==> config.mk <==
export PLATFORM = ihp-sg13g2
export DESIGN_NAME = ring_inject_arbiter
export DESIGN_NICKNAME = d
export VERILOG_FILES = /design/src/rtl/md_pkg.sv /design/src/rtl/rr_arbiter.sv /design/src/rtl/ring_inject_arbiter.sv
export SDC_FILE = /design/constraint.sdc
export NUM_CORES = 1
export LEC_CHECK = 0
export BUFFER_PORTS_ARGS = -buffer_cell sg13g2_buf_2
export CAP_MARGIN = 20
export CORE_UTILIZATION = 50
export DETAILED_ROUTE_END_ITERATION = 12
export PLACE_DENSITY = 0.78
export SETUP_SLACK_MARGIN = 0.15
export SLEW_MARGIN = 20
export SYNTH_ARGS = -nofsm -noshare
export SYNTH_HDL_FRONTEND = slang
export SYNTH_HIERARCHICAL = 1
export SYNTH_SLANG_ARGS = --single-unit
==> constraint.sdc <==
create_clock -name clk -period 1.4 [get_ports clk]
set_input_delay 0.14 -clock clk [delete_from_list [all_inputs] [get_ports clk]]
set_output_delay 0.14 -clock clk [all_outputs]
set_load 0.01 [all_outputs]
==> src/rtl/md_pkg.sv <==
// ============================================================================
// Module      : md_pkg
// Description : Shared types for the MD force-pipeline / ring-node fabric.
// Revision    : 1.0 - initial release
// ============================================================================
`default_nettype none

package md_pkg;

    localparam int RING_INJ_MAX_REQ = 8;

    typedef struct packed {
        logic [7:0]  dest_id;
        logic [23:0] payload;
    } packet_t;

    typedef enum logic [1:0] {
        IDLE  = 2'd0,
        RUN   = 2'd1,
        DRAIN = 2'd2,
        DONE  = 2'd3
    } ring_inj_state_t;

endpackage

`default_nettype wire

==> src/rtl/rr_arbiter.sv <==
// ============================================================================
// Module      : rr_arbiter
// Description : Combinational round-robin picker; searches from i_ptr+1.
// Revision    : 1.0 - initial release
// ============================================================================
`default_nettype none

module rr_arbiter #(
    parameter int NUM_REQ = 4,
    parameter int PTR_W   = $clog2(NUM_REQ)
) (
    input  logic [NUM_REQ-1:0] i_req,
    input  logic [PTR_W-1:0]   i_ptr,
    output logic [NUM_REQ-1:0] o_grant,
    output logic [PTR_W-1:0]   o_grant_idx,
    output logic               o_any_grant
);

    logic [PTR_W-1:0] w_sel;

    // Walk from lowest to highest priority so the last hit wins.
    always_comb begin
        o_grant     = '0;
        o_grant_idx = '0;
        o_any_grant = 1'b0;
        w_sel       = '0;
        for (int k = NUM_REQ; k >= 1; k--) begin
            w_sel = PTR_W'((int'(i_ptr) + k) % NUM_REQ);
            if (i_req[w_sel]) begin
                o_grant        = '0;
                o_grant[w_sel] = 1'b1;
                o_grant_idx    = w_sel;
                o_any_grant    = 1'b1;
            end
        end
    end

endmodule

`default_nettype wire

==> src/rtl/ring_inject_arbiter.sv <==
// ============================================================================
// Module      : ring_inject_arbiter
// Description : Round-robin share of one ring-node PE injection port among
//               NUM_REQ force pipelines, with a phase sequencing FSM.
//               Optional statistics ports under `RING_INJ_STATS_EN.
// Revision    : 1.0 - initial release
// ============================================================================
`default_nettype none

module ring_inject_arbiter
    import md_pkg::*;
#(
    parameter int NUM_REQ = 4,
    parameter int CNT_W   = 16
) (
    input  logic                      clk,
    input  logic                      rst,
    input  logic                      i_phase_start,
    input  packet_t [NUM_REQ-1:0]     i_req_pkt,
    input  logic [NUM_REQ-1:0]        i_req_valid,
    output logic [NUM_REQ-1:0]        o_req_ready,
    input  logic [NUM_REQ-1:0]        i_req_done,
    output packet_t                   o_ring_pkt,
    output logic                      o_ring_valid,
    input  logic                      i_ring_ready,
    output logic                      o_busy,
    output logic                      o_phase_done,
    output logic [CNT_W-1:0]          o_pkt_count
`ifdef RING_INJ_STATS_EN
    ,
    output logic [NUM_REQ-1:0][CNT_W-1:0] o_grant_count,
    output logic [CNT_W-1:0]              o_stall_cycles
`endif
);

    localparam int c_PTR_W = $clog2(NUM_REQ);

    ring_inj_state_t        r_state;
    ring_inj_state_t        w_state_next;
    logic [NUM_REQ-1:0]     r_buf_valid;
    packet_t [NUM_REQ-1:0]  r_buf;
    logic [NUM_REQ-1:0]     r_done_flag;
    logic [NUM_REQ-1:0]     w_done_flag_next;
    logic [NUM_REQ-1:0]     w_grant;
    logic [c_PTR_W-1:0]     w_grant_idx;
    logic [c_PTR_W-1:0]     r_rr_ptr;
    logic                   w_any_grant;
    packet_t                r_ring_pkt;
    logic                   r_ring_valid;
    logic [CNT_W-1:0]       r_pkt_count;
    logic                   w_start;
    logic                   w_run;
    logic                   w_out_free;
    logic                   w_ring_xfer;

    assign w_start          = (r_state == IDLE) & i_phase_start;
    assign w_run            = (r_state == RUN);
    assign w_done_flag_next = r_done_flag | (w_run ? i_req_done : '0);
    assign w_out_free       = ~r_ring_valid | i_ring_ready;
    assign w_ring_xfer      = r_ring_valid & i_ring_ready;

    assign o_req_ready  = {NUM_REQ{w_run}} & ~r_buf_valid & ~r_done_flag;
    assign o_ring_pkt   = r_ring_pkt;
    assign o_ring_valid = r_ring_valid;
    assign o_pkt_count  = r_pkt_count;

    rr_arbiter #(
        .NUM_REQ (NUM_REQ),
        .PTR_W   (c_PTR_W)
    ) u_rr_arbiter (
        .i_req       (r_buf_valid),
        .i_ptr       (r_rr_ptr),
        .o_grant     (w_grant),
        .o_grant_idx (w_grant_idx),
        .o_any_grant (w_any_grant)
    );

    always_ff @(posedge clk) begin
        if (rst) begin
            r_state <= IDLE;
        end else begin
            r_state <= w_state_next;
        end
    end

    always_comb begin
        w_state_next = r_state;
        case (r_state)
            IDLE:    if (i_phase_start) w_state_next = RUN;
            RUN:     if (&w_done_flag_next) w_state_next = DRAIN;
            DRAIN:   if (~|r_buf_valid & ~r_ring_valid) w_state_next = DONE;
            DONE:    w_state_next = IDLE;
            default: w_state_next = IDLE;
        endcase
    end

    always_comb begin
        o_busy       = (r_state == RUN) | (r_state == DRAIN);
        o_phase_done = (r_state == DONE);
    end

    always_ff @(posedge clk) begin
        if (rst) begin
            r_done_flag <= '0;
        end else if (w_start) begin
            r_done_flag <= '0;
        end else begin
            r_done_flag <= w_done_flag_next;
        end
    end

    // Skid buffers: a fill and a grant never hit the same entry in one cycle.
    always_ff @(posedge clk) begin
        if (rst) begin
            r_buf_valid <= '0;
        end else begin
            for (int i = 0; i < NUM_REQ; i++) begin
                if (i_req_valid[i] & o_req_ready[i]) begin
                    r_buf_valid[i] <= 1'b1;
                end else if (w_out_free & w_grant[i]) begin
                    r_buf_valid[i] <= 1'b0;
                end
            end
        end
    end

    always_ff @(posedge clk) begin
        for (int i = 0; i < NUM_REQ; i++) begin
            if (i_req_valid[i] & o_req_ready[i]) begin
                r_buf[i] <= i_req_pkt[i];
            end
        end
    end

    // Pointer parks on the last index so requester 0 is searched first.
    always_ff @(posedge clk) begin
        if (rst) begin
            r_ring_valid <= 1'b0;
            r_ring_pkt   <= '0;
            r_rr_ptr     <= c_PTR_W'(NUM_REQ - 1);
        end else begin
            if (w_start) begin
                r_rr_ptr <= c_PTR_W'(NUM_REQ - 1);
            end
            if (w_out_free) begin
                if (w_any_grant) begin
                    r_ring_valid <= 1'b1;
                    r_ring_pkt   <= r_buf[w_grant_idx];
                    r_rr_ptr     <= w_grant_idx;
                end else begin
                    r_ring_valid <= 1'b0;
                    r_ring_pkt   <= '0;
                end
            end
        end
    end

    always_ff @(posedge clk) begin
        if (rst) begin
            r_pkt_count <= '0;
        end else if (w_start) begin
            r_pkt_count <= '0;
        end else if (w_ring_xfer && (r_pkt_count != '1)) begin
            r_pkt_count <= r_pkt_count + 1'b1;
        end
    end

`ifdef RING_INJ_STATS_EN
    logic [c_PTR_W-1:0]            r_out_src;
    logic [NUM_REQ-1:0][CNT_W-1:0] r_grant_count;
    logic [CNT_W-1:0]              r_stall_cycles;

    always_ff @(posedge clk) begin
        if (rst) begin
            r_out_src <= '0;
        end else if (w_out_free & w_any_grant) begin
            r_out_src <= w_grant_idx;
        end
    end

    for (genvar g = 0; g < NUM_REQ; g++) begin : g_grant_cnt
        always_ff @(posedge clk) begin
            if (rst) begin
                r_grant_count[g] <= '0;
            end else if (w_start) begin
                r_grant_count[g] <= '0;
            end else if (w_ring_xfer && (r_out_src == c_PTR_W'(g))
                         && (r_grant_count[g] != '1)) begin
                r_grant_count[g] <= r_grant_count[g] + 1'b1;
            end
        end
    end

    always_ff @(posedge clk) begin
        if (rst) begin
            r_stall_cycles <= '0;
        end else if (w_start) begin
            r_stall_cycles <= '0;
        end else if (r_ring_valid && !i_ring_ready && o_busy
                     && (r_stall_cycles != '1)) begin
            r_stall_cycles <= r_stall_cycles + 1'b1;
        end
    end

    assign o_grant_count  = r_grant_count;
    assign o_stall_cycles = r_stall_cycles;
`endif

endmodule

`default_nettype wire

==> metrics, run 1 <==
Clock transition at path regs=about 30 ps; endpoints failing setup=0; post-route cell area=0.0234 sq mm; CTS root buf=buf_8; cell row count=46; cell count after synthesis=a little under 700; Metal2 WL=about 21000 microns; worst slew pin tran=about 320 ps; Vias=approximately 7000; CP Capture Type=register; Syn Area/Cell=approximately 23 sq um; Worst Path Required=about 1700 ps; Cell Pwr Density=883 mW/mm^2; Max IR drop VDD=roughly 15000 uV; crit path time final=around 1300 ps; TritonCTS buffer count=about 50; I/O pin count=195; first-pass GRT wire length=57000 microns; proportion of layout cells with a drive suffix above 1=between 20% and 30%; post-synthesis cell area=0.0158 sq mm; Synth Register Bits=around 190; Leak=between 700 and 800 nW; WL/cell=approximately 29 microns; Sum Neg Setup Slack=0 ps; initial antenna violation count=0; htree depth=5; sequential element share of the synthesized area=slightly below 60%; RSZ-0062 raised after global routing=true; clk_skew=~9 ps; Hold Crit Class=in2reg; max frequency=about 0.77 GHz; Metal3 wire len=15100 microns; Max clock buf depth=3; Die H=about 210 microns; Crit Path Max Fanout=8; Post-DP HPWL=between 20000 and 30000 microns; synth top area cells=dfrbpq_1 (58%), mux2_1 (20%), mux4_1 (3.1%); Die ar.=roughly 0.045 sq mm; crit path kind=reg2reg; routability cong.=approximately 0.55; status=finished with violations; ant diodes=0; Via density=5.42; arrival time at the worst endpoint=about 1600 ps; area grow syn2layout=47.6%; Metal4 WL=roughly 1800 microns; number of tapcells=0; Clock Sinks=189; share of the synthesized area in the top cell type=58.5%; crit start category=register; drt first pass iters=4; Slew HR=87.3%; final slew viol count=0; pins over their fanout limit=1; Final Hold Fails=0; global-route usage over all layers=around 11%; area post-placement=between 0.015 and 0.02 sq mm; Clock Latency Late Sink=380 ps; Synthesis Warnings=4; Primary FF master, synth=dfrbpq_1; largest net degree at the start of global routing=17; failing checks=max-fanout violations; Die X=between 200 and 250 microns; initial core utilization=between 50% and 60%; vias in the first global route=around 7600; First DRT Iteration DRCs=about 360; core area=just over 0.03 sq mm; CTS tree=built; number of routed nets with antenna violations=0; DRC viols=0; Nets=approximately 1400; Top Metal Used=Metal4; port bufs=between 150 and 200; library cells used by synthesis=32; max-cap violations=0; Final period util=approximately 93%; Yosys top cell by area=dfrbpq_1; GRT Residual Overflow=0; Post-Route WL=38000 microns
-- synth_stat cells (all sizes together) (5+ instances only) --
cell type	count
or2	5
and2	14
nor3	15
nor4	7
nor2b	6
nand2	32
buf	47
nor2	38
o21ai	18
a22oi	33
inv	17
mux2	176
mux4	13
nand3	9
a21oi	45
dfrbpq	189
-- power by group --
part	internal (W)	total (W)	switching, W
clock network	0.00341	0.00512	0.00171
logic	0.00289	0.00452	0.00163
registers	0.0102	0.0110	0.000844
-- cells in the final DEF, fill, tap and decap left out, types with 9 or more instances in the layout --
master / instances
nor2_1: 36
buf_2: 214
a21oi_1: 42
dlygate4sd3_1: 133
nand3_1: 9
nand2_1: 30
a22oi_1: 33
and2_1: 14
tiehi: 189
inv_1: 19
o21ai_1: 18
nor3_1: 10
mux2_1: 175
buf_4: 18
buf_1: 39
buf_16: 20
dfrbpq_1: 183
mux4_1: 13
buf_8: 46
-- worst max-delay path, cell delays in order, from the launching register on --
cell,delay (ps)
dfrbpq_2,200
buf_8,80
mux2_2,130
a22oi_1,80
o21ai_1,80
buf_2,110
buf_16,90
buf_8,80
mux2_1,120
a22oi_1,130
a21oi_2,80
-- stage by stage --
stage | util (%) | setup slack (ps) | power [W] | hold slack (ps) | cells
6_report | 75.7 | 96.2 | 0.0207 | 89.0 | 1297
3_3_place_gp | 62.0 | 32.2 | 0.0147 | 283 | 1095
2_1_floorplan | - | 103 | 0.0136 | 257 | 871
3_5_place_dp | 62.0 | -43.5 | 0.0149 | 289 | 1095
4_1_cts | 75.4 | 108 | 0.0205 | 58.3 | 1293
5_1_grt | 75.7 | 16.7 | 0.0214 | 90.5 | 1297
-- worst paths after layout --
check / to / cells past startpoint / slack (ps) / from
worst min-delay path: o_ring_valid / 3 / 90 / i_ring_ready
worst min register to register: o_ring_pkt[1] / 2 / 300 / o_ring_pkt[1]
worst max register to register: o_ring_pkt[22] / 10 / 100 / r_buf_valid[1]
worst max-delay path: o_ring_pkt[22] / 10 / 100 / r_buf_valid[1]
-- logic make-up (layout without fill, tap and decap cells) --
group           count (synthesis)  count (layout)  share of synthesized area (%)
compound gates                 99              99                           6.17
xor+xnor                        1               1                         0.0916
buf+inv                        64             490                           4.25
flops                         189             189                           58.5
mux                           189             189                           23.3
other cells                     1             189                         0.0458
simple gates                  140             140                           7.69
-- metal layers --
metal	GRT usage (%)	up-vias
Metal1	-	3659
Metal5	0	-
Metal4	0.808	0
Metal3	16.1	196
Metal2	29.1	3175
-- flip-flops by register name (all words and copies together) (netlist names) --
register / count
o_ring_pkt: 32
o_ring_valid: 1
r_buf: 128
o_pkt_count: 16
r_buf_valid: 4
r_rr_ptr: 2
r_done_flag: 4
r_state: 2
-- what timing repair did --
action,CTS,global route
gates resized for setup,44,18
endpoints found under the setup margin,60,109
endpoints found under the hold margin,135,0
pin swaps,16,26
hold buffers,133,0
setup buffers,12,4
-- final cells by class --
class | instances | area (sq um)
flip-flops and latches | 189 | 9270
fillers | 1141 | 7510
multi-input cells | 429 | 5970
repair buffers | 420 | 5140
clock buffers | 50 | 1510
tie cells | 189 | 1370
inverters | 17 | 94.3
clock inverters | 3 | 16.3
Note: power is estimated with default switching activity, not from simulation.
==> run 2: changes to the inputs <==
==> constraint.sdc (replaced) <==
create_clock -name clk -period 1.4 [get_ports clk]
set_input_delay 0.14 -clock clk [delete_from_list [all_inputs] [get_ports clk]]
set_output_delay 0.14 -clock clk [all_outputs]
set_load 0.05 [all_outputs]
==> run 2 against run 1 <==
  * The run still ends with max-fanout violations unresolved
  * Final cell count up 0.46%
  * Global-route usage fell by 0.29 points
  * First-iteration DRC count down 15%
  * Die area stayed put
  * Count of clock-buffer cells in the layout rose by 1
  * Combinational power increased by 11%
  * Core utilization grew 0.82 points
  * Fmax shrank 6.0%
  * Largest cell class unchanged
  * Flip-flop and latch count did not move
  * Largest power group unchanged
  * Worst hold slack worse by 20 ps
==> metrics, run 2 (same netlist as run 1, synthesis figures left out) <==
status=finished with violations (unchanged); failing checks=max-fanout violations (unchanged); multi-input logic area=0.00599 sq mm (was 0.00597 sq mm); Slowest cell on crit path=dfrbpq_2 (unchanged); RR Endpoint=o_ring_pkt[11] (was o_ring_pkt[22]); core area=0.0309 sq mm (unchanged); crit-path cells=mux2_2 -> a22oi_1 -> o21ai_1 -> buf_2 -> buf_8 -> buf_16 -> mux2_1 -> a22oi_1 -> a21oi_1 (was buf_8 -> mux2_2 -> a22oi_1 -> o21ai_1 -> buf_2 -> buf_16 -> buf_8 -> mux2_1 -> a22oi_1 -> a21oi_2); post-route cell area=0.0236 sq mm (was 0.0234 sq mm); WP depth=9 (was 10); First DRT Iteration DRCs=303 (was 357); worst slew pin tran=320 ps (was 318 ps); Crit Path Max Fanout=8 (unchanged); number of fill cells=1140 (was 1141); commonest non-fill, non-tap cell in the layout=buf_2 (unchanged); Clock transition at path regs=30 ps (about the same); Post-Route WL=37700 microns (was 38000 microns); Clock Latency Late Sink=370 ps (was 380 ps); Die H=213 microns (unchanged); endpoints failing setup=0 (unchanged); Worst Path Required=1640 ps (was 1650 ps); Die X=213 microns (unchanged); Register Area=0.00927 sq mm (about the same); initial antenna violation count=0 (unchanged); Final period util=99.0% (was 93.1%); max frequency=0.721 GHz (was 0.767 GHz); Critical Path Max Stage Delay=210 ps (was 200 ps); CP Capture Type=register (unchanged); Max clock buf depth=3 (unchanged); R2R cell count=9 (was 10); Largest register FFs=128 (unchanged); initial core utilization=51.3% (unchanged); Inst Count DP=1088 (was 1095); final slew viol count=0 (unchanged); arrival time at the worst endpoint=1620 ps (was 1560 ps); crit path kind=reg2reg (unchanged); RSZ-0062 raised after global routing=true (unchanged); Slew HR=87.2% (was 87.3%); htree depth=5 (unchanged); GRT Residual Overflow=0 (unchanged); max-cap violations=0 (unchanged); reg2reg setup slack=10 ps (was 100 ps); clk_skew=14.5 ps (was 8.97 ps); area grow syn2layout=49.2% (was 47.6%); Max IR drop VDD=16600 uV (was 15100 uV); Setup crit start=r_rr_ptr[1] (was r_buf_valid[1]); Largest Register=r_buf (unchanged); Nets=1440 (was 1435); port bufs=194 (unchanged); cell repeated most along the worst path=a22oi_1; Post-DP HPWL=25300 microns (was 26000 microns); Final Util=76.5% (was 75.7%); Vias=7099 (was 7030); pins over their fanout limit=1 (unchanged); drt first pass iters=4 (unchanged); Die ar.=0.0454 sq mm (unchanged); number of tapcells=0 (unchanged); largest net degree at the start of global routing=17 (unchanged); WL/cell=28.9 microns (was 29.3 microns); Fin Hold WS=69.3 ps (was 89.0 ps); number of routed nets with antenna violations=0 (unchanged); DRC viols=0 (unchanged); routability cong.=0.553 (was 0.551); TritonCTS buffer count=49 (unchanged); area post-placement=0.0192 sq mm (about the same); CTS tree=built (unchanged); proportion of layout cells with a drive suffix above 1=25.2% (was 25.0%); post-route insts no fill=1303 (was 1297); Critical Path End=o_ring_pkt[11] (was o_ring_pkt[22]); Leak=692 nW (was 706 nW); ant diodes=0 (unchanged); hold path depth=3 (unchanged); CTS root buf=buf_8 (unchanged); I/O pin count=195 (unchanged); r2r startpoint=r_rr_ptr[1] (was r_buf_valid[1]); first-pass GRT wire length=55600 microns (was 57000 microns); Top delay family on crit path=compound AO/OA/AOI/OAI gates (unchanged); Via density=5.45 (was 5.42); global-route usage over all layers=10.9% (was 11.1%); WP buf/inv=3 (was 4); crit start category=register (unchanged); cell row count=46 (unchanged); crit path time final=1390 ps (was 1300 ps); Cell Pwr Density=894 mW/mm^2 (was 883 mW/mm^2); vias in the first global route=7561 (was 7626); Final Hold Fails=0 (unchanged); most frequent cells in the layout=buf_2 (207), tiehi (189), dfrbpq_1 (182) (was buf_2 (214), tiehi (189), dfrbpq_1 (183)); Clock Sinks=189 (unchanged); Hold Crit Class=in2reg (unchanged)
[run 2: changes by cell type in the layout (fill, tap and decap cells not counted), sizes merged]
cell / previous run / this run
buf: 337 / 343
[run 2: area by class of cell]
type / count / share of cell area (%)
flip-flops and latches: 189 / 39.2
multi-input cells: 429 / 25.3
repair buffers: 425 / 22.7
clock buffers: 51 / 6.43
tie cells: 189 / 5.81
inverters: 17 / 0.392
clock inverters: 3 / 0.0691
[run 2: how the worst min path moves through the flow]
| stage | startpoint | slack (ps) | endpoint |
|---|---|---|---|
| 6_report | i_ring_ready | 70 | o_ring_valid |
| 5_1_grt | i_ring_ready | 50 | o_ring_valid |
| 4_1_cts | i_ring_ready | 50 | o_ring_valid |
| 3_5_place_dp | o_ring_pkt[19] | 290 | o_ring_pkt[19] |
| 3_3_place_gp | r_done_flag[1] | 280 | r_done_flag[1] |
| 2_1_floorplan | i_req_done[0] | 260 | r_done_flag[0] |
[run 2: per-stage QoR]
stage | total power [W] | setup TNS (ps) | worst slack (ps)
floorplan | 0.0140 | -10850 | -109
global placement | 0.0151 | -24.7 | -24.7
detailed placement | 0.0152 | -542 | -48.3
CTS | 0.0207 | 0 | 73.6
global route | 0.0219 | -1220 | -83.5
finish | 0.0211 | 0 | 13.6
[run 2: power breakdown]
part | internal (W) | total [W] | switching [W]
combinational | 0.00302 | 0.00503 | 0.00201
clock | 0.00341 | 0.00508 | 0.00167
sequential | 0.0102 | 0.0110 | 0.000820
total | 0.0166 | 0.0211 | 0.00450
[run 2: routing by layer]
metal / vias to the layer above / global-route usage, % / wire length (microns)
Metal1: 3677 / - / -
Metal2: 3267 / 28.2 / 21400
Metal3: 155 / 16.2 / 15200
Metal4: 0 / 0.331 / 1030
Metal5: - / 0 / 0
[run 2: tightest hold or removal path: cells and delay by family]
| kind | cells | cell delay (ps) |
|---|---|---|
| AO/OA/AOI/OAI | 1 | 60 |
| AND/OR/NAND/NOR | 1 | 100 |
| buffers and inverters | 1 | 100 |
[run 2: what timing repair did]
item / CTS / global route
cloned: 0 / 0
endpoints found under the hold margin: 133 / 0
gates resized for setup: 29 / 50
pin swaps: 16 / 38
setup endpoints to repair: 75 / 136
setup buffers: 14 / 14
hold buffers: 133 / 0
==> run 3: changes to the inputs <==
--- a/config.mk
+++ b/config.mk
@@ -5,11 +5,12 @@
 export SDC_FILE = /design/constraint.sdc
 export NUM_CORES = 1
 export LEC_CHECK = 0
-export BUFFER_PORTS_ARGS = -buffer_cell sg13g2_buf_2
+export ABC_CLOCK_PERIOD_IN_PS = 1400
 export CAP_MARGIN = 20
 export CORE_UTILIZATION = 50
 export DETAILED_ROUTE_END_ITERATION = 12
-export PLACE_DENSITY = 0.78
+export DONT_BUFFER_PORTS = 1
+export PLACE_DENSITY = 0.71
 export SETUP_SLACK_MARGIN = 0.15
 export SLEW_MARGIN = 20
 export SYNTH_ARGS = -nofsm -noshare
==> run 3 against run 2 <==
  * The flow still finishes with violations (max-fanout violations)
  * Clock skew is 5.3 ps lower
  * Non-clock buffer count is 174 lower
  * Global-route usage is 0.53 points lower
  * Combinational power is 13% lower
  * Critical path depth stayed put
  * Sequential power hardly changed
  * Count of clock-buffer cells in the layout is 1 lower
  * Largest power group unchanged
==> metrics, run 3 (same netlist as run 1, synthesis figures left out) <==
status=finished with violations (unchanged); failing checks=max-fanout violations (unchanged); crit-path cells=mux2_2 -> a22oi_1 -> o21ai_1 -> buf_2 -> buf_16 -> buf_16 -> mux4_1 -> a22oi_1 -> nor2_1 (was mux2_2 -> a22oi_1 -> o21ai_1 -> buf_2 -> buf_8 -> buf_16 -> mux2_1 -> a22oi_1 -> a21oi_1); crit path kind=reg2reg (unchanged); most frequent cells in the layout=tiehi (189), dfrbpq_1 (183), mux2_1 (175) (was buf_2 (207), tiehi (189), dfrbpq_1 (182)); WL/cell=31.4 microns (was 28.9 microns); TritonCTS buffer count=49 (unchanged); Post-DP HPWL=25000 microns (was 25300 microns); max frequency=0.749 GHz (was 0.721 GHz); Vias=6513 (was 7099); vias in the first global route=6895 (was 7561); htree depth=5 (unchanged); Critical Path End=o_ring_pkt[6] (was o_ring_pkt[11]); Die ar.=0.0454 sq mm (unchanged); Worst Path Required=1650 ps (was 1640 ps); area post-placement=0.0175 sq mm (was 0.0192 sq mm); pins over their fanout limit=2 (was 1); clk_skew=9.26 ps (was 14.5 ps); number of routed nets with antenna violations=0 (unchanged); Die X=213 microns (unchanged); R2R cell count=9 (unchanged); Leak=774 nW (was 692 nW); final slew viol count=0 (unchanged); Crit Path Max Fanout=8 (unchanged); max-cap violations=0 (unchanged); cell row count=46 (unchanged); Largest Register=r_buf (unchanged); Clock transition at path regs=30 ps (about the same); I/O pin count=195 (unchanged); Final Hold Fails=0 (unchanged); First DRT Iteration DRCs=321 (was 303); CP Capture Type=register (unchanged); core area=0.0309 sq mm (unchanged); Post-Route WL=35500 microns (was 37700 microns); Cell Pwr Density=947 mW/mm^2 (was 894 mW/mm^2); total power=0.0208 W (was 0.0211 W); CTS tree=built (unchanged); Die H=213 microns (unchanged); Slowest cell on crit path=dfrbpq_2 (unchanged); commonest non-fill, non-tap cell in the layout=tiehi (was buf_2); Final Util=71.2% (was 76.5%); DRC viols=0 (unchanged); initial core utilization=51.3% (unchanged); Final period util=95.4% (was 99.0%); Clock Sinks=189 (unchanged); Via density=5.77 (was 5.45); Slew HR=85.4% (was 87.2%); Clock Latency Late Sink=380 ps (was 370 ps); Critical Path Max Stage Delay=210 ps (about the same); drt first pass iters=4 (unchanged); GRT Residual Overflow=0 (unchanged); first-pass GRT wire length=52700 microns (was 55600 microns); largest net degree at the start of global routing=42 (was 17); RR Endpoint=o_ring_pkt[6] (was o_ring_pkt[11]); proportion of layout cells with a drive suffix above 1=12.0% (was 25.2%); Largest register FFs=128 (unchanged); Max clock buf depth=3 (unchanged); Nets=1266 (was 1440); arrival time at the worst endpoint=1580 ps (was 1620 ps); ant diodes=0 (unchanged); post-route cell area=0.0220 sq mm (was 0.0236 sq mm); area grow syn2layout=38.8% (was 49.2%); initial antenna violation count=0 (unchanged); crit path time final=1340 ps (was 1390 ps); CTS root buf=buf_8 (unchanged); port bufs=0 (was 194); number of tapcells=0 (unchanged); RSZ-0062 raised after global routing=true (unchanged); Setup crit start=r_rr_ptr[1] (unchanged); global-route usage over all layers=10.3% (was 10.9%); crit start category=register (unchanged); Max IR drop VDD=7890 uV (was 16600 uV); routability cong.=0.545 (was 0.553); Hold Crit Class=in2reg (unchanged); endpoints failing setup=0 (unchanged); Fin Hold WS=22.8 ps (was 69.3 ps); r2r startpoint=r_rr_ptr[1] (unchanged); worst slew pin tran=366 ps (was 320 ps); reg2reg setup slack=60 ps (was 10 ps)
-- run 3: cell count changes in the layout (fill, tap and decap cells not counted), moves of 2 or more --
cell and change:
nor3_1 +2, buf_2 -183, nand2_1 -2, nand2_2 +2, nor3_2 -2, buf_8 -5
buf_1 +14, buf_16 +2, buf_4 -5, dlygate4sd3_1 +2
-- run 3: layer usage --
layer,share of wire (%),global-route usage [%],wire length [microns],vias up
Metal1,-,-,-,3318
Metal2,53,26.0,18900,2994
Metal4,4.2,0.594,1480,0
Metal5,0,0,0,-
Metal3,42,15.8,15000,201
-- run 3: final cells by class --
| type | count | area [sq um] |
|---|---|---|
| flip-flops and latches | 189 | 9270 |
| clock buffers | 50 | 1510 |
| tie cells | 189 | 1370 |
| repair buffers | 251 | 3750 |
| clock inverters | 3 | 16.3 |
| inverters | 17 | 92.5 |
| fillers | 1207 | 8900 |
| multi-input cells | 429 | 5970 |
-- run 3: stage by stage --
stage,setup TNS [ps],std cells,setup WS (ps)
floorplan,-10850,871,-109
global placement,0,914,6.26
detailed placement,-1280,914,-97.4
CTS,0,1116,63.5
global route,-68.2,1128,-25.3
finish,0,1128,64.1
-- run 3: how the worst min path moves through the flow --
| stage | startpoint | cells after the start | end |
|---|---|---|---|
| 6_report | i_ring_ready | 4 | o_pkt_count[3] |
| 5_1_grt | rst | 3 | o_pkt_count[5] |
| 3_5_place_dp | rst | 1 | o_ring_pkt[17] |
| 4_1_cts | rst | 1 | o_ring_pkt[16] |
| 3_3_place_gp | rst | 1 | o_ring_pkt[17] |
| 2_1_floorplan | i_req_done[0] | 2 | r_done_flag[0] |
-- run 3: worst max-delay path: cells and delay by family (launching register included) --
family / cells / cell delay (ps)
multiplexers: 2 / 390
buffers and inverters: 3 / 290
AO/OA/AOI/OAI: 3 / 240
AND/OR/NAND/NOR: 1 / 70
flip-flops: 1 / 210
-- run 3: report_power, final --
group | total (W) | internal, W | switching (W)
Combinational | 0.00439 | 0.00278 | 0.00161
Clock | 0.00510 | 0.00341 | 0.00170
Sequential | 0.0113 | 0.0102 | 0.00115
-- run 3: repair_timing --
action | in CTS | in global routing
hold buffers | 134 | 2
endpoints found under the hold margin | 175 | 38
setup buffers | 15 | 10
setup endpoints to repair | 126 | 93
cloned | 0 | 0
resized for setup | 51 | 28
pin swaps | 14 | 19
